==> src/rtl/seg_display_scheduler.sv <==
// seg_display_scheduler
//
// Shares the single 7-segment digit between four 4-bit greenhouse readings.
// Valid sources take turns on the display, DWELL ticks each. Any source can
// take over the display with a blinking alert through a level request /
// one-hot grant handshake.
//
// Ports
//   clk         system clock, rising edge
//   rst         synchronous active-high reset
//   src         four 4-bit readings, source i = src[4i+3:4i]
//   src_valid   source i takes part in rotation when set
//   alert_req   level alert request per source
//   hold        freezes rotation (no effect during an alert)
//   alert_gnt   one-hot alert grant (registered)
//   disp_value  value for val_to_seven_seg (registered)
//   disp_blank  digit blank request (registered)
//   cur_src     index currently shown (registered)
//   tick        one-cycle pulse, once every TICK_DIV cycles (registered)
module seg_display_scheduler #(
    parameter int TICK_DIV    = 25_000_000,
    parameter int DWELL       = 3,
    parameter int ALERT_TICKS = 6
) (
    input  logic        clk,
    input  logic        rst,
    input  logic [15:0] src,
    input  logic [3:0]  src_valid,
    input  logic [3:0]  alert_req,
    input  logic        hold,
    output logic [3:0]  alert_gnt,
    output logic [3:0]  disp_value,
    output logic        disp_blank,
    output logic [1:0]  cur_src,
    output logic        tick
);

    localparam int PW = $clog2(TICK_DIV);
    localparam logic [PW-1:0] PRESC_LAST = PW'(TICK_DIV - 1);
    // tick is registered, so it is raised one count early to line up with
    // the cycle in which the prescaler holds TICK_DIV-1.
    localparam logic [PW-1:0] PRESC_PRE  = PW'(TICK_DIV - 2);
    localparam logic [7:0]    DWELL_LIM  = 8'(DWELL);
    localparam logic [7:0]    ALERT_LIM  = 8'(ALERT_TICKS);

    localparam logic [1:0] ST_IDLE   = 2'd0;
    localparam logic [1:0] ST_ROTATE = 2'd1;
    localparam logic [1:0] ST_ALERT  = 2'd2;

    logic [1:0]    state_reg, state_next;
    logic [PW-1:0] presc_reg;
    logic          tick_reg;
    logic [7:0]    dwell_reg, dwell_next;
    logic [7:0]    acnt_reg, acnt_next;
    logic [3:0]    elig_reg, elig_next;
    logic [3:0]    gnt_reg, gnt_next;
    logic [1:0]    cur_reg, cur_next;
    logic [3:0]    value_reg, value_next;
    logic          blank_reg, blank_next;

    logic [3:0]    eligible;
    logic [1:0]    win_idx;
    logic [1:0]    first_valid;
    logic [3:0]    src_arr [4];

    for (genvar gi = 0; gi < 4; gi++) begin : g_src
        assign src_arr[gi]  = src[4*gi +: 4];
        assign eligible[gi] = alert_req[gi] & elig_reg[gi];
    end

    // Lowest set index of v (0 when v is empty).
    function automatic logic [1:0] lowest_idx(input logic [3:0] v);
        logic [1:0] r;
        r = 2'd0;
        for (int i = 3; i >= 0; i--) begin
            if (v[i]) r = 2'(i);
        end
        return r;
    endfunction

    // First set index strictly after cur, searching cyclically upward; wraps
    // back to cur itself when it is the only one set.
    function automatic logic [1:0] next_after(input logic [3:0] v, input logic [1:0] cur);
        logic [1:0] r;
        logic [1:0] idx;
        r = cur;
        for (int k = 4; k >= 1; k--) begin
            idx = cur + 2'(k);
            if (v[idx]) r = idx;
        end
        return r;
    endfunction

    assign win_idx     = lowest_idx(eligible);
    assign first_valid = lowest_idx(src_valid);

    always_comb begin
        state_next = state_reg;
        cur_next   = cur_reg;
        dwell_next = dwell_reg;
        acnt_next  = acnt_reg;
        gnt_next   = gnt_reg;
        blank_next = blank_reg;
        // A low request re-arms its eligibility.
        elig_next  = elig_reg | ~alert_req;

        case (state_reg)
            ST_ALERT: begin
                if (!alert_req[cur_reg] || (tick_reg && (acnt_reg + 8'd1 == ALERT_LIM))) begin
                    gnt_next   = 4'b0000;
                    acnt_next  = 8'd0;
                    dwell_next = 8'd0;
                    if (src_valid != 4'b0000) begin
                        state_next = ST_ROTATE;
                        cur_next   = first_valid;
                        blank_next = 1'b0;
                    end else begin
                        state_next = ST_IDLE;
                        cur_next   = 2'd0;
                        blank_next = 1'b1;
                    end
                end else if (tick_reg) begin
                    acnt_next  = acnt_reg + 8'd1;
                    blank_next = ~blank_reg;
                end
            end
            default: begin
                // IDLE and ROTATE share the priority chain: alert entry first,
                // then loss of all sources, then entry/advance of rotation.
                if (eligible != 4'b0000) begin
                    state_next = ST_ALERT;
                    cur_next   = win_idx;
                    gnt_next   = 4'b0001 << win_idx;
                    acnt_next  = 8'd0;
                    blank_next = 1'b0;
                    elig_next  = elig_next & ~(4'b0001 << win_idx);
                end else if (src_valid == 4'b0000) begin
                    state_next = ST_IDLE;
                    cur_next   = 2'd0;
                    dwell_next = 8'd0;
                    blank_next = 1'b1;
                end else if (state_reg != ST_ROTATE) begin
                    state_next = ST_ROTATE;
                    cur_next   = first_valid;
                    dwell_next = 8'd0;
                    blank_next = 1'b0;
                end else if (!src_valid[cur_reg]) begin
                    cur_next   = next_after(src_valid, cur_reg);
                    dwell_next = 8'd0;
                end else if (tick_reg && !hold) begin
                    if (dwell_reg + 8'd1 == DWELL_LIM) begin
                        cur_next   = next_after(src_valid, cur_reg);
                        dwell_next = 8'd0;
                    end else begin
                        dwell_next = dwell_reg + 8'd1;
                    end
                end
            end
        endcase

        value_next = (state_next == ST_IDLE) ? 4'd0 : src_arr[cur_next];
    end

    always_ff @(posedge clk) begin
        if (rst) begin
            state_reg <= ST_IDLE;
            presc_reg <= '0;
            tick_reg  <= 1'b0;
            dwell_reg <= 8'd0;
            acnt_reg  <= 8'd0;
            elig_reg  <= 4'b1111;
            gnt_reg   <= 4'b0000;
            cur_reg   <= 2'd0;
            value_reg <= 4'd0;
            blank_reg <= 1'b1;
        end else begin
            presc_reg <= (presc_reg == PRESC_LAST) ? '0 : presc_reg + PW'(1);
            tick_reg  <= (presc_reg == PRESC_PRE);
            state_reg <= state_next;
            dwell_reg <= dwell_next;
            acnt_reg  <= acnt_next;
            elig_reg  <= elig_next;
            gnt_reg   <= gnt_next;
            cur_reg   <= cur_next;
            value_reg <= value_next;
            blank_reg <= blank_next;
        end
    end

    assign alert_gnt  = gnt_reg;
    assign disp_value = value_reg;
    assign disp_blank = blank_reg;
    assign cur_src    = cur_reg;
    assign tick       = tick_reg;

endmodule

==> config.mk <==
export PLATFORM = ihp-sg13g2
export DESIGN_NAME = seg_display_scheduler
export DESIGN_NICKNAME = d
export VERILOG_FILES = /design/src/rtl/seg_display_scheduler.sv
export SDC_FILE = /design/constraint.sdc
export NUM_CORES = 1
export LEC_CHECK = 0
export ABC_AREA = 1
export BUFFER_PORTS_ARGS = -buffer_cell sg13g2_buf_4
export CORE_MARGIN = 20
export CORE_UTILIZATION = 25
export DETAILED_ROUTE_END_ITERATION = 10
export GPL_TIMING_DRIVEN = 0
export PLACE_DENSITY_LB_ADDON = 0.1
export SLEW_MARGIN = 25
export SYNTH_ARGS = -nofsm -noshare
export SYNTH_HDL_FRONTEND = slang
export SYNTH_SLANG_ARGS = --single-unit
==> constraint.sdc <==
create_clock -name clk -period 2.58 [get_ports clk]
set_input_delay 0.129 -clock clk [delete_from_list [all_inputs] [get_ports clk]]
set_output_delay 0.129 -clock clk [all_outputs]
set_load 0.05 [all_outputs]
==> ihp-sg13g2_excerpts/config.mk <==
# From ihp-sg13g2/config.mk (excerpt)
# The design's config.mk overrides what is set with ?=.
export DONT_USE_CELLS += \
sg13g2_lgcp_1 \
sg13g2_sighold \
sg13g2_slgcp_1 \
sg13g2_dfrbp_2
export CORE_MARGIN ?= 17.5
export PLACE_DENSITY ?= 0.65
export MIN_ROUTING_LAYER    ?= Metal2
export MAX_ROUTING_LAYER    ?= Metal5
==> ihp-sg13g2_excerpts/tech.lef <==
# From ihp-sg13g2/lef/sg13g2_tech.lef (excerpt)
LAYER Metal2
  TYPE ROUTING ;
  DIRECTION VERTICAL ;
  PITCH 0.48 ;
  WIDTH 0.20 ;
END Metal2
LAYER Metal3
  TYPE ROUTING ;
  DIRECTION HORIZONTAL ;
  PITCH 0.42 ;
  WIDTH 0.20 ;
END Metal3
LAYER Metal4
  TYPE ROUTING ;
  DIRECTION VERTICAL ;
  PITCH 0.48 ;
  WIDTH 0.20 ;
END Metal4
LAYER Metal5
  TYPE ROUTING ;
  DIRECTION HORIZONTAL ;
  PITCH 0.42 ;
  WIDTH 0.20 ;
END Metal5
# From ihp-sg13g2/lef/sg13g2_stdcell.lef (excerpt)
SITE CoreSite
  CLASS CORE ;
  SIZE 0.48 BY 3.78 ;
END CoreSite
==> ihp-sg13g2_excerpts/setRC.tcl <==
# From ihp-sg13g2/setRC.tcl (excerpt)
# Resistance in kohm and capacitance in pF, per um of wire. Final timing uses extracted values instead.
set_layer_rc -layer Metal2 -resistance 2.53519E-03 -capacitance 1.69121E-04
set_layer_rc -layer Metal3 -resistance 1.54329E-03 -capacitance 1.82832E-04
set_layer_rc -layer Metal4 -resistance 6.31424E-04 -capacitance 1.66454E-04
set_layer_rc -layer Metal5 -resistance 6.84051E-04 -capacitance 8.57431E-05
set_wire_rc -signal -resistance 2.07259E-03 -capacitance 1.73072E-04
set_wire_rc -clock -resistance 2.48603E-03 -capacitance 1.44812E-04
==> ihp-sg13g2_excerpts/cells.lib <==
/* Excerpt of the cell library that the flow read, with its values unchanged. It holds, for a
   selection of cell families, the type with the most instances after synthesis (run 1). Some cells
   of the worst setup path after synthesis (run 1) are included. Delay tables are given for some
   arcs of that path, cut to the rows and columns near its slews and loads. Where several tables fit
   an arc's edges, the slowest sets its delay; tables that set no delay on this path are left out.
   Everything else is left out. */
/* ihp-sg13g2/lib/sg13g2_stdcell_typ_1p20V_25C.lib */
library (sg13g2_stdcell_typ_1p20V_25C) {
  delay_model : table_lookup;
  capacitive_load_unit (1,pf);
  leakage_power_unit : "1pW";
  time_unit : "1ns";
  voltage_unit : "1V";
  input_threshold_pct_fall : 50;
  input_threshold_pct_rise : 50;
  nom_temperature : 25;
  nom_voltage : 1.2;
  output_threshold_pct_fall : 50;
  output_threshold_pct_rise : 50;
  slew_lower_threshold_pct_fall : 20;
  slew_lower_threshold_pct_rise : 20;
  slew_upper_threshold_pct_fall : 80;
  slew_upper_threshold_pct_rise : 80;
  operating_conditions (sg13g2_stdcell_typ_1p20V_25C) {
    process : 1;
    temperature : 25;
    voltage : 1.2;
  }
  lu_table_template (TIMING_DELAY_7x7ds1) {
    variable_1 : input_net_transition;
    variable_2 : total_output_net_capacitance;
  }
  cell (sg13g2_a21oi_1) {
    area : 9.072;
    cell_leakage_power : 114.477;
    pin (Y) {
      direction : "output";
      function : "!((A1*A2)+B1)";
      timing () {
        related_pin : "A1";
        timing_sense : negative_unate;
        timing_type : combinational;
        cell_fall (TIMING_DELAY_7x7ds1) {
          index_1 ("0.0186, 0.0966");
          index_2 ("0.001, 0.0234");
          values ( \
            "0.0394872, 0.134277", \
            "0.0686326, 0.176287" \
          );
        }
      }
    }
    pin (A1) {
      direction : "input";
      capacitance : 0.00301392;
    }
    pin (A2) {
      direction : "input";
      capacitance : 0.00304949;
    }
    pin (B1) {
      direction : "input";
      capacitance : 0.00287829;
    }
  }
  cell (sg13g2_buf_1) {
    area : 7.2576;
    pin (X) {
      direction : "output";
      function : "A";
      timing () {
        related_pin : "A";
        timing_sense : positive_unate;
        timing_type : combinational;
        cell_rise (TIMING_DELAY_7x7ds1) {
          index_1 ("0.0966, 0.174, 0.3294");
          index_2 ("0.0234, 0.039, 0.0648");
          values ( \
            "0.149228, 0.192875, 0.26469", \
            "0.170779, 0.214343, 0.286279", \
            "0.202704, 0.246186, 0.317797" \
          );
        }
      }
    }
    pin (A) {
      direction : "input";
      capacitance : 0.00226339;
    }
  }
  cell (sg13g2_dfrbpq_1) {
    area : 48.9888;
    cell_leakage_power : 510.516;
    pin (Q) {
      direction : "output";
      function : "IQ";
      timing () {
        related_pin : "CLK";
        timing_sense : non_unate;
        timing_type : rising_edge;
        cell_rise (TIMING_DELAY_7x7ds1) {
          index_1 ("0.0186, 0.0966");
          index_2 ("0.039, 0.0648");
          values ( \
            "0.264872, 0.336742", \
            "0.303134, 0.374646" \
          );
        }
      }
    }
    pin (CLK) {
      direction : "input";
      capacitance : 0.00276968;
    }
    pin (D) {
      direction : "input";
      capacitance : 0.00141962;
    }
    pin (RESET_B) {
      direction : "input";
      capacitance : 0.00508666;
    }
    ff (IQ,IQN) {
      clear : "RESET_B'";
      clocked_on : "CLK";
      next_state : "D";
    }
  }
  cell (sg13g2_inv_1) {
    area : 5.4432;
    cell_leakage_power : 63.0032;
    pin (Y) {
      direction : "output";
      function : "!(A)";
    }
    pin (A) {
      direction : "input";
      capacitance : 0.00286745;
    }
  }
  cell (sg13g2_nand2_1) {
    area : 7.2576;
    cell_leakage_power : 81.2456;
    pin (Y) {
      direction : "output";
      function : "!(A*B)";
      timing () {
        related_pin : "A";
        timing_sense : negative_unate;
        timing_type : combinational;
        cell_rise (TIMING_DELAY_7x7ds1) {
          index_1 ("0.0186, 0.0966");
          index_2 ("0.001, 0.0234, 0.039");
          values ( \
            "0.022718, 0.0868603, 0.130096", \
            "0.0437056, 0.129513, 0.174291" \
          );
        }
      }
    }
    pin (A) {
      direction : "input";
      capacitance : 0.00288593;
    }
    pin (B) {
      direction : "input";
      capacitance : 0.00297812;
    }
  }
  cell (sg13g2_nor2_1) {
    area : 7.2576;
    cell_leakage_power : 82.9235;
    pin (Y) {
      direction : "output";
      function : "!(A+B)";
    }
    pin (A) {
      direction : "input";
      capacitance : 0.00304068;
    }
    pin (B) {
      direction : "input";
      capacitance : 0.00291906;
    }
  }
  cell (sg13g2_o21ai_1) {
    area : 9.072;
    pin (Y) {
      direction : "output";
      function : "!((A1+A2)*B1)";
      timing () {
        related_pin : "B1";
        timing_sense : negative_unate;
        timing_type : combinational;
        when : "(!A1 * A2)";
        cell_rise (TIMING_DELAY_7x7ds1) {
          index_1 ("0.0186, 0.0966");
          index_2 ("0.001, 0.0234");
          values ( \
            "0.0262113, 0.103863", \
            "0.049992, 0.147256" \
          );
        }
      }
    }
    pin (A1) {
      direction : "input";
      capacitance : 0.00337155;
    }
    pin (A2) {
      direction : "input";
      capacitance : 0.0033406;
    }
    pin (B1) {
      direction : "input";
      capacitance : 0.00320963;
    }
  }
}
* Word level (Yosys, flattened, before mapping)
Cells that the tools add are included.
Operators by class: shift operators 1, muxes and demuxes 63, $add $sub $neg 6, bitwise operators 10, equality and inequality tests 10, $lt $le $gt $ge 5, reduce and logical (&&, ||, !) cells 17
Operators with widths (count):
- $mux W8 | 12
- $eq A25 B25 Y1 const B | 2
- $mux W2 | 25
- $mux W4 | 7
- $add A25 B1 Y25 const B | 1
- $add A8 B1 Y8 const B | 2
- $mux W1 | 13
- $lt A2 B3 Y1 const B | 4
- $reduce_bool A4 Y1 | 3
- $bmux W1 S2 | 5
- $bmux W4 S2 | 1
- $eq A8 B2 Y1 const B | 1
- $eq A8 B3 Y1 const B | 1
- $not A4 Y4 | 2
- $reduce_and A2 Y1 | 3
- $ne A5 B3 Y1 const B | 1
- $add A2 B2 Y2 const B | 2
- $and A1 B1 Y1 | 4
- $and A4 B4 Y4 | 1
- $logic_not A4 Y1 | 1
- $ne A2 B1 Y1 const B | 2
- $or A4 B4 Y4 | 1
- $reduce_or A2 Y1 | 2
- $shl A1 B2 Y4 const A | 1
- 13 further kinds | 15
Word-level totals: output and inout port bits 12, logic and storage cells 122, register bits after elaboration 59

* Depth between registers and ports, before layout
Gate-level depths: netlist (run 1).
depth after elaboration 17, gate-level depth with buffers 19

* Worst setup path before layout (run 1)
No wires, ideal clock.
kind register to register, from register cur_reg[0] (netlist: cur_src[0]), to register value_reg[0] (netlist: disp_value[0]), period minus slack after synthesis 1.648 ns, library setup time 0.126 ns, arrival 1.523 ns, required time 2.454 ns, cell stages (with the launch flop) 17, slack 0.932 ns, cells stage by stage dfrbpq_1 -> buf_1 -> nand2_1 -> o21ai_1 -> nand2_1 -> nand2_1 -> a21oi_1 -> a21o_1 -> nand3_1 -> nand3_1 -> nand2_1 -> nand2_1 -> nand2_2 -> nand2_2 -> nand2b_1 -> nand3_1 -> a21oi_1
Between the ends: word-level cells in the longest chain between the ends 17, elaborated cells between the ends (all ways) 34, those cells by class add/sub (3); mux (26); bitwise (1); reduce/logical (4)
Ends and longest elaborated chain:
- from (decl) | line 57 | logic [1:0] cur_reg, cur_next;
- from (signal assigned) | line 184 | cur_reg <= cur_next;
- $add A2 B2 Y2 | line 88 | idx = cur + 2'(k);
- $bmux W1 S2 | line 89 | if (v[idx]) r = idx;
- $mux W1 (not written as such) | line 89
- $mux W2 (3 in series) | line 89
- $mux W2 | line 151 | if (dwell_reg + 8'd1 == DWELL_LIM) begin
- $mux W2 | line 150 | end else if (tick_reg && !hold) begin
- $mux W2 | line 147 | end else if (!src_valid[cur_reg]) begin
- $mux W2 | line 142 | end else if (state_reg != ST_ROTATE) begin
- $mux W2 | line 137 | end else if (src_valid == 4'b0000) begin
- $mux W2 | line 130 | if (eligible != 4'b0000) begin
- $mux W2 | line 107 | case (state_reg)
- $not A2 Y3 (not written as such) | line 161 | value_next = (state_next == ST_IDLE) ? 4'd0 : src_arr[cur_next];
- $bmux W4 S2 | line 161
- $mux W4 (not written as such) (2 in series) | line 161
- to (signal assigned) | line 185 | value_reg <= value_next;
- to (decl) | line 58 | logic [3:0] value_reg, value_next;
Parallel ways exist; a longest one is shown, timed or not. The select of a mux whose other input is x is not followed. A chain may end at the register's enable or synchronous reset.

* Final worst setup path (run 1)
from register dwell_reg[1], to register value_reg[3] (netlist: disp_value[3])
Between the ends: word-level cells in the longest chain between the ends 13
Ends and longest elaborated chain:
- from (decl) | line 53 | logic [7:0] dwell_reg, dwell_next;
- from (signal assigned) | line 180 | dwell_reg <= dwell_next;
- $add A8 B1 Y8 | line 151
- $eq A8 B2 Y1 | line 151
- $mux W2 | line 151
- $mux W2 | line 150
- $mux W2 | line 147
- $mux W2 | line 142
- $mux W2 | line 137
- $mux W2 | line 130
- $mux W2 | line 107
- $not A2 Y3 (not written as such) | line 161
- $bmux W4 S2 | line 161
- $mux W4 (not written as such) (2 in series) | line 161
Every way passes these cells. The select of a mux whose other input is x is not followed.

* Cells and area after synthesis (run 1), for the excerpt's cell types
Cells by type:
- inv_1 | count 81, area of all instances 440.9 sq um
- nand2_1 | count 68, area of all instances 493.5 sq um
- dfrbpq_1 | count 59, area of all instances 2890.3 sq um
- nor2_1 | count 47, area of all instances 341.1 sq um
- a21oi_1 | count 40, area of all instances 362.9 sq um
- o21ai_1 | count 30, area of all instances 272.2 sq um
- buf_1 | count 7, area of all instances 50.8 sq um
- other types (20) | count 129, area of all instances 1320.7 sq um
- all cells | count 461, area of all instances 6172.4 sq um

* Cell delays on the worst setup path before layout (run 1)
No wires, ideal clock.
Start of the path: kind register to register, clock arrival at the launching flip-flop 0.0000 ns
Arcs:
- dfrbpq_1 | pins CLK->Q, edge in and out rise->rise, slew at the input 0.0000 ns, fanout 3, load capacitance 0.0552 pF, arc delay 0.3010 ns
- buf_1 | pins A->X, edge in and out rise->rise, slew at the input 0.2306 ns, fanout 10, load capacitance 0.0340 pF, arc delay 0.2121 ns
- nand2_1 | pins B->Y, edge in and out rise->fall, slew at the input 0.1476 ns, fanout 1, load capacitance 0.0031 pF, arc delay 0.0801 ns
- o21ai_1 | pins B1->Y, edge in and out fall->rise, slew at the input 0.0456 ns, fanout 2, load capacitance 0.0060 pF, arc delay 0.0534 ns
- nand2_1 | pins A->Y, edge in and out rise->fall, slew at the input 0.1017 ns, fanout 2, load capacitance 0.0057 pF, arc delay 0.0778 ns
- nand2_1 | pins B->Y, edge in and out fall->rise, slew at the input 0.0588 ns, fanout 2, load capacitance 0.0059 pF, arc delay 0.0557 ns
- a21oi_1 | pins A1->Y, edge in and out rise->fall, slew at the input 0.0448 ns, fanout 1, load capacitance 0.0026 pF, arc delay 0.0562 ns
- a21o_1 | pins B1->X, edge in and out fall->fall, slew at the input 0.0445 ns, fanout 2, load capacitance 0.0057 pF, arc delay 0.1146 ns
- nand3_1 | pins C->Y, edge in and out fall->rise, slew at the input 0.0356 ns, fanout 1, load capacitance 0.0031 pF, arc delay 0.0444 ns
- nand3_1 | pins B->Y, edge in and out rise->fall, slew at the input 0.0422 ns, fanout 1, load capacitance 0.0028 pF, arc delay 0.0725 ns
- nand2_1 | pins A->Y, edge in and out fall->rise, slew at the input 0.0527 ns, fanout 1, load capacitance 0.0029 pF, arc delay 0.0382 ns
- nand2_1 | pins A->Y, edge in and out rise->fall, slew at the input 0.0312 ns, fanout 1, load capacitance 0.0055 pF, arc delay 0.0533 ns
- nand2_2 | pins A->Y, edge in and out fall->rise, slew at the input 0.0460 ns, fanout 10, load capacitance 0.0320 pF, arc delay 0.0775 ns
- nand2_2 | pins A->Y, edge in and out rise->fall, slew at the input 0.0840 ns, fanout 8, load capacitance 0.0230 pF, arc delay 0.1019 ns
- nand2b_1 | pins B->Y, edge in and out fall->rise, slew at the input 0.0909 ns, fanout 1, load capacitance 0.0029 pF, arc delay 0.0573 ns
- nand3_1 | pins A->Y, edge in and out rise->fall, slew at the input 0.0413 ns, fanout 1, load capacitance 0.0030 pF, arc delay 0.0641 ns
- a21oi_1 | pins A1->Y, edge in and out fall->rise, slew at the input 0.0585 ns, fanout 1, load capacitance 0.0014 pF, arc delay 0.0626 ns
At the end point: arrival 1.5226 ns, required time 2.4543 ns, slack 0.9317 ns

==> summary.txt, run 1 <==
Timing
  – Final setup viols: 0
  – Max Clk Rate: 0.480 GHz
  – Tcrit/Tclk final: 0.807
  – TNS Setup: 0 ns
  – Unrepaired setup endpoints after global routing: no
  – Final Critical Period: around 2.1 ns
  – Setup ws final: about 0.50 ns
  – Slew Viols, Final: 0
  – Max-fanout violation count: 1
  – Worst Hold Margin: 0.0785 ns
  – Worst Tran Pin Value: 0.361 ns
  – Final clock skew: between 0.007 and 0.008 ns
  – Relative slew slack: 0.856
  – Final Hold Vio Count: 0

Clocking
  – # clock sinks: just under 60
  – Clock latency on the worst-skew pair: about 0.30 ns
  – H-Tree Depth: 4
  – Clock transition at path regs: about 0.030 ns
  – # hold bufs at CTS: 2
  – Number of CTS-inserted buffers: 17
  – Longest Clk Path Bufs: 2
  – Post-CTS Repair Setup Buffers: 0
  – Post_cts resized: 0
  – CTS root buffer: buf_8
  – CTS tree: built

Placed design
  – DP HPWL: just over 10000 um
  – Placer Congestion: between 0.4 and 0.5
  – Port buffer count: 38
  – Pre-CTS setup slack: roughly 0.49 ns

Routing
  – Routed wire per std cell: around 21 um
  – Via-to-Cell Ratio: between 5 and 6
  – WL final: 12500 um
  – Drt drc: 0
  – Initial DRC count: around 100
  – Via Count: around 3.1k
  – DRT Pass-1 Iters: 4
  – Final ANT Viol Nets: 0

Logic synthesis
  – Post-synthesis sequential area ratio: 0.468
  – Synth top area cells: dfrbpq_1, nand2_1, inv_1, a21oi_1, nor2_1
  – Post-synthesis cell type count: 27
  – Area leader, netlist: dfrbpq_1
  – Avg Synthesized Cell Area: between 10 and 15 um2
  – Synth warn: 1
  – Cells after Synth: 461
  – Share of the synthesized area in the top cell type: 0.468
  – Flops & latches, synth: just under 60
  – Mapped Area: slightly above 0.006 mm2

Pwr
  – Final Power: 0.00296 W
  – Internal power: roughly 0.0023 W
  – P per Cell Area: 368 mW/mm2
  – Peak VDD IR: approximately 8.5 mV
  – Sw frac: 0.205
  – Clk pwr share: 0.439
  – Pleak: between 1000 and 1500 nW
  – Gate power share: 0.116
  – Reg power frac: 0.445
  – P_sw: around 0.00060 W

Floorplan
  – # rows: 40
  – Chip Height: 197 um
  – Die area: about 0.04 mm2
  – Die width: slightly below 200 um
  – Core box area: roughly 0.024 mm2
  – Tap Cells: 0
  – Number of top-level pins: 39
  – Initial core utilization: 0.260

Setup path
  – Worst setup SP type: flop
  – CP top delay family: simple AND/OR/NAND/NOR gates
  – Setup crit start: dwell_reg[1]
  – Critical path data arrival time: approximately 2.3 ns
  – Worst setup EP type: flop
  – Crit-path max FO: 8
  – Setup CP Type: reg -> reg
  – RR Startpoint: dwell_reg[1]
  – CP max-delay cell: dfrbpq_1
  – CP required: 2.74 ns
  – Worst Path Buf+Inv: 1
  – CP peak stage delay: about 0.22 ns
  – CP Cell Sequence: nand2_1 > nor3_2 > nand3_1 > xnor2_1 > nor2_1 > nand2_1 > nand2_2 > nand2_1 > nand2_1 > nand3_1 > nand2_1 > nand2_1 > nand2_2 > buf_1 > nand2_2 > nand2b_1 > nand3_1 > a21oi_1
  – Most used cell, CP: nand2_1

GRT
  – Total gr overflow: 0
  – GRT Resource Usage Total: 0.0461
  – Vias in the first global route: 3353
  – Pin count of the biggest net entering global routing: 17
  – Global-route wire length before repair: ~20000 um
  – Initial antenna violation count: 0

Layout
  – Antenna Cells: 0
  – Share of post-route cells with drive strength above 1: 0.125
  – Layout Nets: between 600 and 700
  – Largest register FFs: 25
  – Area delta synth->final: 30.2%

Outcome
  – Failing checks: fanout limit
  – Status: finished, violations left

Hold path
  – Worst Hold Class: in -> reg
  – Hold_sp: alert_req[1]

Run
  – Number of max-cap violations: 0
-- metrics by stage --
stage | cells | area [um2] | util
after CTS | 592 | 8030 | 0.339
after detailed placement | 568 | 7220 | 0.304
final | 592 | 8030 | 0.339
after global routing | 592 | 8030 | 0.339
after global placement | 557 | 7150 | 0.301
after floorplan | 519 | 6590 | -
-- kinds of logic after synthesis --
logic type / share of synthesized area
AO/OA/AOI/OAI: 0.116
flip-flops: 0.468
XOR/XNOR: 0.00941
AND/OR/NAND/NOR: 0.324
other: 0.00118
buffers and inverters: 0.0811
-- power by group through the flow --
stage | combinational (W) | clock [W] | sequential (W)
2_1_floorplan | 0.000174 | 0 | 0.00137
3_5_place_dp | 0.000347 | 0 | 0.00133
6_report | 0.000344 | 0.00130 | 0.00131
3_3_place_gp | 0.000336 | 0 | 0.00133
5_1_grt | 0.000387 | 0.00137 | 0.00132
4_1_cts | 0.000351 | 0.00132 | 0.00132
-- worst paths after layout --
check,to,slack (ns),depth (start not counted)
worst max-delay path,disp_value[3],0.50,18
worst min-delay path,elig_reg[1],0.08,4
worst max register to register,disp_value[3],0.50,18
worst min register to register,acnt_reg[5],0.30,2
-- layer usage --
layer   routed length, um  share of wire  vias up  global-route usage
Metal5                  0              0        -                   0
Metal4                 37         0.0030        0                   0
Metal3               6180           0.49       12              0.0832
Metal1                  -              -     1746                   -
Metal2               6320           0.50     1350               0.103
-- Yosys cell counts (all sizes together) --
library cell  count
a21oi            40
o21ai            30
a21o              3
nor2             50
and2              2
nand2b           10
nor3             35
and3              5
buf               8
tiehi             1
nand4             4
nand3b            1
a22oi             4
nor2b             5
xnor2             4
nand3            31
nand2            77
nor4             11
dfrbpq           59
inv              81
-- worst reg2reg max path, stage by stage (launching register included) --
cell and delay (ns):
dfrbpq_1 0.22, nand2_1 0.12, nor3_2 0.15, nand3_1 0.14, xnor2_1 0.15, nor2_1 0.08, nand2_1 0.09, nand2_2 0.07
nand2_1 0.06, nand2_1 0.04, nand3_1 0.07, nand2_1 0.05, nand2_1 0.06, nand2_2 0.06, buf_1 0.19, nand2_2 0.18
nand2b_1 0.08, nand3_1 0.08, a21oi_1 0.09
-- cell usage in the layout (no fill, tap or decap), drive strengths merged --
master       netlist  final
nand4              4      4
dfrbpq            59     59
nor2              50     50
a21o               3      3
buf                8     74
a21oi             40     40
nand2             77     77
and3               5      5
tiehi              1     59
and2               2      2
nand3b             1      1
xnor2              4      4
nand2b            10     10
nor3              35     35
dlygate4sd3        0      2
nand3             31     31
nor4              11     11
inv               81     86
a22oi              4      4
nor2b              5      5
o21ai             30     30
-- area by class of cell --
class	instances	area, um2
Timing Repair Buffer	51	664
Multi-Input combinational cell	312	2770
Clock inverter	5	27.2
Buffer	8	59.9
Fill cell	1604	15700
Sequential cell	59	2890
Tie cell	59	428
Inverter	81	441
Clock buffer	17	749
Note: power is estimated with default switching activity, not from simulation.
==> run 2: changes to the inputs <==
==> constraint.sdc (replaced) <==
create_clock -name clk -period 1.95 [get_ports clk]
set_input_delay 0.0975 -clock clk [delete_from_list [all_inputs] [get_ports clk]]
set_output_delay 0.0975 -clock clk [all_outputs]
set_load 0.05 [all_outputs]
==> run 2 against run 1 <==
Effect of this change: the run still ends with fanout limit unresolved; count of clock-buffer cells in the layout stayed put; clock skew about the same; clock power increased by 32%; die area is the same; total power up 34%; setup slack got worse by 0.44 ns; critical path type unchanged.
==> summary.txt, run 2 (synthesis results as in run 1) <==
Setup path
  – CP top delay family: buffers and inverters
  – CP Cell Sequence: nand2_2 > buf_1 > buf_1 > buf_1 > buf_1 > buf_1 > buf_1 > buf_1 > buf_1 > buf_1 > buf_1 > buf_1 > buf_1 > buf_1 > buf_1 > buf_1 > buf_1 > buf_1 > buf_1 > buf_1 > buf_1 > o21ai_1 > and3_1
  – Setup CP Type: reg -> reg
  – Critical path data arrival time: 2.07 ns (-0.18 ns)
  – Worst Path Buf+Inv: 20 (+19)
  – CP required: 2.13 ns (-0.61 ns)
  – Reg2Reg Depth: 23 (+5)
  – CP max-delay cell: dfrbpq_2
  – CP peak stage delay: 0.19 ns (-0.03 ns)
  – Most used cell, CP: buf_1
  – Crit-path max FO: 3 (-5)
  – Worst setup EP type: flop
  – Worst setup SP type: flop
  – RR Startpoint: dwell_reg[0]
  – Reg2reg setup slack: 0.06 ns (-0.44 ns)
  – Worst flop-to-flop path endpoint: dwell_reg[2]

Routing
  – WL final: 13400 um (+6.8%)
  – Metal3 wire len: 6370 um (+3.1%)
  – Drt drc: 0 (unchanged)
  – Initial DRC count: 140 (+41%)
  – Via Count: 3373 (+8.5%)
  – Wl on Metal2: 6860 um (+8.5%)
  – Via-to-Cell Ratio: 5.16 (-1.8%)
  – DRT Pass-1 Iters: 4 (unchanged)
  – Final ANT Viol Nets: 0 (unchanged)
  – Routed wl Metal4: 161 um (+340%)
  – Top Layer Used: Metal4
  – Routed wire per std cell: 20.5 um (-3.3%)

GRT
  – GRT Resource Usage Total: 0.0468 (+0.000675)
  – Global-route wire length before repair: 20500 um (+1.6%)
  – Pin count of the biggest net entering global routing: 17 (unchanged)
  – Vias in the first global route: 3412 (+1.8%)
  – Total gr overflow: 0 (unchanged)
  – Initial antenna violation count: 0 (unchanged)

Clocking
  – Number of CTS-inserted buffers: 17 (unchanged)
  – Clock latency on the worst-skew pair: 0.30 ns (about the same)
  – Clock transition at path regs: 0.03 ns (about the same)
  – CTS tree: built
  – # clock sinks: 59 (unchanged)
  – Longest Clk Path Bufs: 2 (unchanged)
  – CTS root buffer: buf_8
  – H-Tree Depth: 4 (unchanged)

Pwr
  – Reg power frac: 0.440 (-0.005)
  – P_sw: 0.000813 W (+34%)
  – Internal power: 0.00314 W (+34%)
  – Sw frac: 0.206 (+0.00102)
  – Gate power share: 0.127 (+0.011)
  – Clk pwr share: 0.433 (-0.006)
  – Peak VDD IR: 8.01 mV (-5.3%)
  – P per Cell Area: 460 mW/mm2 (+25%)
  – Pleak: 982 nW (-3.0%)

Timing
  – Final clock skew: 0.00778 ns (+0.000241 ns)
  – Unrepaired setup endpoints after global routing: yes
  – Final Hold Vio Count: 0 (unchanged)
  – Tcrit/Tclk final: 0.971 (+0.164)
  – Final Critical Period: 1.89 ns (-0.189 ns)
  – Max-fanout violation count: 1 (unchanged)
  – Final setup viols: 0 (unchanged)
  – TNS Setup: 0 ns (unchanged)
  – Relative slew slack: 0.892 (+0.0355)
  – Worst Tran Pin Value: 0.272 ns (-0.0890 ns)
  – Max Clk Rate: 0.528 GHz (+10%)
  – Slew Viols, Final: 0 (unchanged)

Floorplan
  – Core box area: 0.0237 mm2 (unchanged)
  – Die area: 0.0389 mm2 (unchanged)
  – Initial core utilization: 0.260 (unchanged)
  – # rows: 40 (unchanged)
  – Chip Height: 197 um (unchanged)
  – Number of top-level pins: 39 (unchanged)
  – Tap Cells: 0 (unchanged)
  – Die width: 197 um (unchanged)

Layout
  – Largest register FFs: 25 (unchanged)
  – Most frequent cells in the layout: inv_1, buf_1, nand2_1, tiehi, dfrbpq_1
  – Layout Nets: 678 (+10%)
  – Share of post-route cells with drive strength above 1: 0.154 (+0.0294)
  – Fin cells: 654 (+10%)
  – Area delta synth->final: 39.4%
  – Filler cells: 1588 (-1.0%)
  – Antenna Cells: 0 (unchanged)
  – Commonest non-fill, non-tap cell in the layout: inv_1

Placed design
  – Port buffer count: 38 (unchanged)
  – Placed cell count: 568 (unchanged)
  – Placer Congestion: 0.494 (unchanged)
  – DP HPWL: 10100 um (unchanged)

Hold path
  – Hold path endpoint: elig_reg[1]
  – Hold_sp: alert_req[1]
  – Cell depth of the worst hold path: 4 (unchanged)
  – Worst Hold Class: in -> reg

Outcome
  – Status: finished, violations left
  – Failing checks: fanout limit

Run
  – Number of max-cap violations: 0 (unchanged)
-- run 2: power groups by stage --
stage | sequential, W | combinational, W | clock (W)
final | 0.00174 | 0.000501 | 0.00171
after global routing | 0.00175 | 0.000559 | 0.00181
after CTS | 0.00174 | 0.000488 | 0.00175
after detailed placement | 0.00175 | 0.000459 | 0
after global placement | 0.00175 | 0.000445 | 0
after floorplan | 0.00181 | 0.000231 | 0
-- run 2: worst reg2reg max path, delay by kind of cell (launching register included) --
family,cells,stage delay [ns]
DFF,1,0.19
and+or+nand+nor,2,0.19
AOI/OAI and AO/OA,1,0.08
buffers and inverters,20,1.31
-- run 2: area by class of cell --
class | instances | area (um2) | area share
sequential | 59 | 2900 | 0.337
clock inverter | 5 | 27.2 | 0.00316
multi-input combinational | 312 | 2830 | 0.329
clock buffer | 17 | 749 | 0.0871
buffer | 7 | 52.6 | 0.00612
timing repair buffer | 114 | 1160 | 0.135
inverter | 81 | 454 | 0.0527
tie | 59 | 428 | 0.0498
-- run 2: metal layers --
| metal | vias to the layer above | global-route usage |
|---|---|---|
| Metal1 | 1874 | - |
| Metal2 | 1457 | 0.106 |
| Metal3 | 42 | 0.0837 |
| Metal4 | 0 | 0 |
| Metal5 | - | 0 |
-- run 2: worst max-delay path by stage --
stage,start,to,slack (ns),cells past startpoint
6_report,dwell_reg[0],dwell_reg[2],0.06,23
3_5_place_dp,cur_src[1],disp_value[3],-0.14,12
3_3_place_gp,cur_src[0],disp_value[3],-0.08,10
5_1_grt,presc_reg[1],presc_reg[21],-0.11,16
4_1_cts,dwell_reg[0],disp_value[3],0.01,19
2_1_floorplan,cur_src[0],disp_value[0],0.30,16
-- run 2: metrics by stage --
stage          total power, W   util  area [um2]  setup slack (ns)  hold slack (ns)
2_1_floorplan         0.00204      -        6590             0.302            0.162
3_3_place_gp          0.00220  0.301        7150           -0.0765            0.268
3_5_place_dp          0.00221  0.304        7220            -0.140            0.271
4_1_cts               0.00398  0.344        8170            0.0133           0.0270
5_1_grt               0.00411  0.362        8600            -0.105           0.0284
6_report              0.00395  0.362        8600            0.0571           0.0465
-- run 2: timing repair --
item,CTS,global route
setup buffers,15,50
resized for setup,6,24
pin swaps,3,23
endpoints found under the setup margin,9,21
hold endpoints to repair,2,0
hold buffers,2,0
==> run 3: changes to the inputs <==
--- a/config.mk
+++ b/config.mk
@@ -7,6 +7,7 @@
 export LEC_CHECK = 0
 export ABC_AREA = 1
 export BUFFER_PORTS_ARGS = -buffer_cell sg13g2_buf_4
+export CORE_ASPECT_RATIO = 1.75
 export CORE_MARGIN = 20
 export CORE_UTILIZATION = 25
 export DETAILED_ROUTE_END_ITERATION = 10
==> run 3 against run 2 <==
Effect of this change: the flow finishes with violations (fanout limit, setup timing); register-to-register slack got worse by 0.06 ns; sequential share of layout area rose by 0.21 points; count of clock-buffer cells in the layout did not move; flip-flop and latch count did not move; critical path type unchanged; largest cell class unchanged; highest routed layer unchanged.
==> summary.txt, run 3 (synthesis results as in run 1) <==
Outcome
  – Status: finished, violations left
  – Failing checks: fanout limit, setup timing

Floorplan
  – Die area: 0.0394 mm2 (+1.3%)
  – Number of top-level pins: 39 (unchanged)
  – Tap Cells: 0 (unchanged)
  – # rows: 54 (+35%)
  – Initial core utilization: 0.255 (-0.00503)
  – Chip Height: 248 um (+26%)
  – Die width: 159 um (-19%)
  – Core box area: 0.0242 mm2 (+2.0%)

Setup path
  – Setup CP Type: reg -> reg
  – Reg2reg setup slack: -0.006 ns (-0.06 ns)
  – CP top delay family: buffers and inverters
  – CP max-delay cell: dfrbpq_2
  – CP required: 2.10 ns (-0.03 ns)
  – Worst Path Buf+Inv: 22 (+10%)
  – RR Startpoint: presc_reg[0]
  – Worst setup SP type: flop
  – Worst flop-to-flop path endpoint: presc_reg[2]
  – Worst setup EP type: flop
  – CP peak stage delay: 0.20 ns (about the same)
  – Critical path data arrival time: 2.11 ns (+0.04 ns)
  – Crit-path max FO: 4 (+1)
  – Most used cell, CP: buf_1
  – Reg2Reg Depth: 25 (+8.7%)

Hold path
  – Cell depth of the worst hold path: 4 (unchanged)
  – Worst Hold Class: in -> reg
  – Hold_sp: alert_req[3]
  – Hold path endpoint: elig_reg[3]

Timing
  – Final clock skew: 0.0113 ns (+0.00351 ns)
  – Tcrit/Tclk final: 1.00 (+0.0322)
  – Max Clk Rate: 0.511 GHz (-3.2%)
  – Slew Viols, Final: 0 (unchanged)
  – TNS Setup: -0.00573 ns (-0.00573 ns)
  – Final setup viols: 1 (+1)
  – Unrepaired setup endpoints after global routing: yes
  – Worst Tran Pin Value: 0.333 ns (+0.0618 ns)
  – Setup ws final: -0.00573 ns (-0.0628 ns)
  – Relative slew slack: 0.867 (-0.0246)
  – Final Hold Vio Count: 0 (unchanged)
  – Max-fanout violation count: 1 (unchanged)
  – Final Critical Period: 1.96 ns (+0.0628 ns)
  – Worst Hold Margin: 0.0557 ns (+0.00913 ns)

Layout
  – Commonest non-fill, non-tap cell in the layout: inv_1
  – Area occupied by multi-input gates: 0.00283 mm2 (unchanged)
  – Most frequent cells in the layout: inv_1, buf_1, nand2_1, tiehi, dfrbpq_1
  – Area delta synth->final: 38.6%
  – Share of post-route cells with drive strength above 1: 0.159 (+0.00452)
  – Antenna Cells: 0 (unchanged)
  – Filler cells: 1631 (+2.7%)
  – Layout Nets: 672 (-0.88%)
  – Post-Route Utilization: 0.353 (-0.00904)
  – Post-route cell area: 0.00855 mm2 (-0.57%)
  – Register Area: 0.00290 mm2 (about the same)
  – Largest register FFs: 25 (unchanged)

Run
  – Number of max-cap violations: 0 (unchanged)

GRT
  – Global-route wire length before repair: 20700 um (+0.98%)
  – Vias in the first global route: 3118 (-8.6%)
  – Pin count of the biggest net entering global routing: 17 (unchanged)
  – Initial antenna violation count: 0 (unchanged)
  – GRT Resource Usage Total: 0.0483 (+0.00157)
  – Total gr overflow: 0 (unchanged)

Routing
  – WL final: 13900 um (+3.8%)
  – Via Count: 3456 (+2.5%)
  – Final ANT Viol Nets: 0 (unchanged)
  – Via-to-Cell Ratio: 5.33 (+3.4%)
  – Wl on Metal2: 8130 um (+19%)
  – Initial DRC count: 140 (unchanged)
  – DRT Pass-1 Iters: 4 (unchanged)
  – Metal3 wire len: 5090 um (-20%)
  – Routed wl Metal4: 665 um (+310%)
  – Routed wire per std cell: 21.4 um (+4.7%)
  – Drt drc: 0 (unchanged)

Clocking
  – Number of CTS-inserted buffers: 17 (unchanged)
  – H-Tree Depth: 4 (unchanged)
  – Clock latency on the worst-skew pair: 0.30 ns (about the same)
  – CTS tree: built
  – Clock transition at path regs: 0.03 ns (about the same)
  – CTS root buffer: buf_8
  – Longest Clk Path Bufs: 2 (unchanged)
  – # clock sinks: 59 (unchanged)

Pwr
  – P per Cell Area: 464 mW/mm2 (+0.99%)
  – Peak VDD IR: 9.63 mV (+20%)
  – Pleak: 1010 nW (+3.2%)

Placed design
  – Pre-CTS setup slack: -0.203 ns (-0.0636 ns)
  – Port buffer count: 38 (unchanged)
  – DP HPWL: 10800 um (+7.2%)
  – Placed Area: 0.00722 mm2 (unchanged)
  – Placer Congestion: 0.538 (+9.1%)
run 3: cell types whose count changed in the layout (fill, tap and decap cells not counted), moves of 2 or more:
cell / delta
buf_1: -6
nand2_2: -2
inv_2: +2
nand2_1: +2
run 3: worst reg2reg max path: cells and delay by family (launching register included):
family                 cells  stage delay [ns]
buffers and inverters     22             1.42
flip-flops                 1             0.20
AND/OR/NAND/NOR            3             0.19
run 3: stage by stage:
step / power (W) / cells
after floorplan: 0.00204 / 519
after global placement: 0.00221 / 557
after detailed placement: 0.00222 / 568
after CTS: 0.00397 / 598
after global routing: 0.00413 / 648
final: 0.00397 / 648
run 3: final cells by class:
class / count / share of cell area
plain buffers: 8 / 0.00721
multi-input cells: 312 / 0.331
flip-flops and latches: 59 / 0.339
repair buffers: 107 / 0.129
clock inverters: 5 / 0.00318
clock buffers: 17 / 0.0876
tie cells: 59 / 0.0501
inverters: 81 / 0.0528
run 3: worst max path at each step:
stage / to / cells after the start / from / slack (ns)
6_report: presc_reg[2] / 25 / presc_reg[0] / -0.006
5_1_grt: presc_reg[21] / 16 / presc_reg[1] / -0.13
4_1_cts: disp_value[0] / 20 / dwell_reg[1] / 0.005
3_5_place_dp: disp_value[2] / 18 / cur_src[1] / -0.20
3_3_place_gp: disp_value[2] / 11 / cur_src[1] / -0.05
2_1_floorplan: disp_value[0] / 16 / cur_src[0] / 0.30
run 3: power by group:
group	internal (W)	switching [W]	total [W]
clock	0.00123	0.000474	0.00171
combinational	0.000195	0.000327	0.000522
sequential	0.00172	0.0000224	0.00174
run 3: metal layers:
layer   part of all wire  global-route usage  vias to the layer above
Metal2              0.59               0.138                     1490
Metal3              0.37              0.0638                       94
Metal5                 0                   0                        -
Metal4             0.048             0.00162                        0
Metal1                 -                   -                     1872
run 3: timing repair:
| item | CTS | global route |
|---|---|---|
| hold buffers | 2 | 0 |
| endpoints found under the hold margin | 2 | 0 |
| gates resized for setup | 6 | 27 |
| endpoints found under the setup margin | 10 | 22 |
| pin swaps | 5 | 25 |
| setup buffers | 6 | 50 |
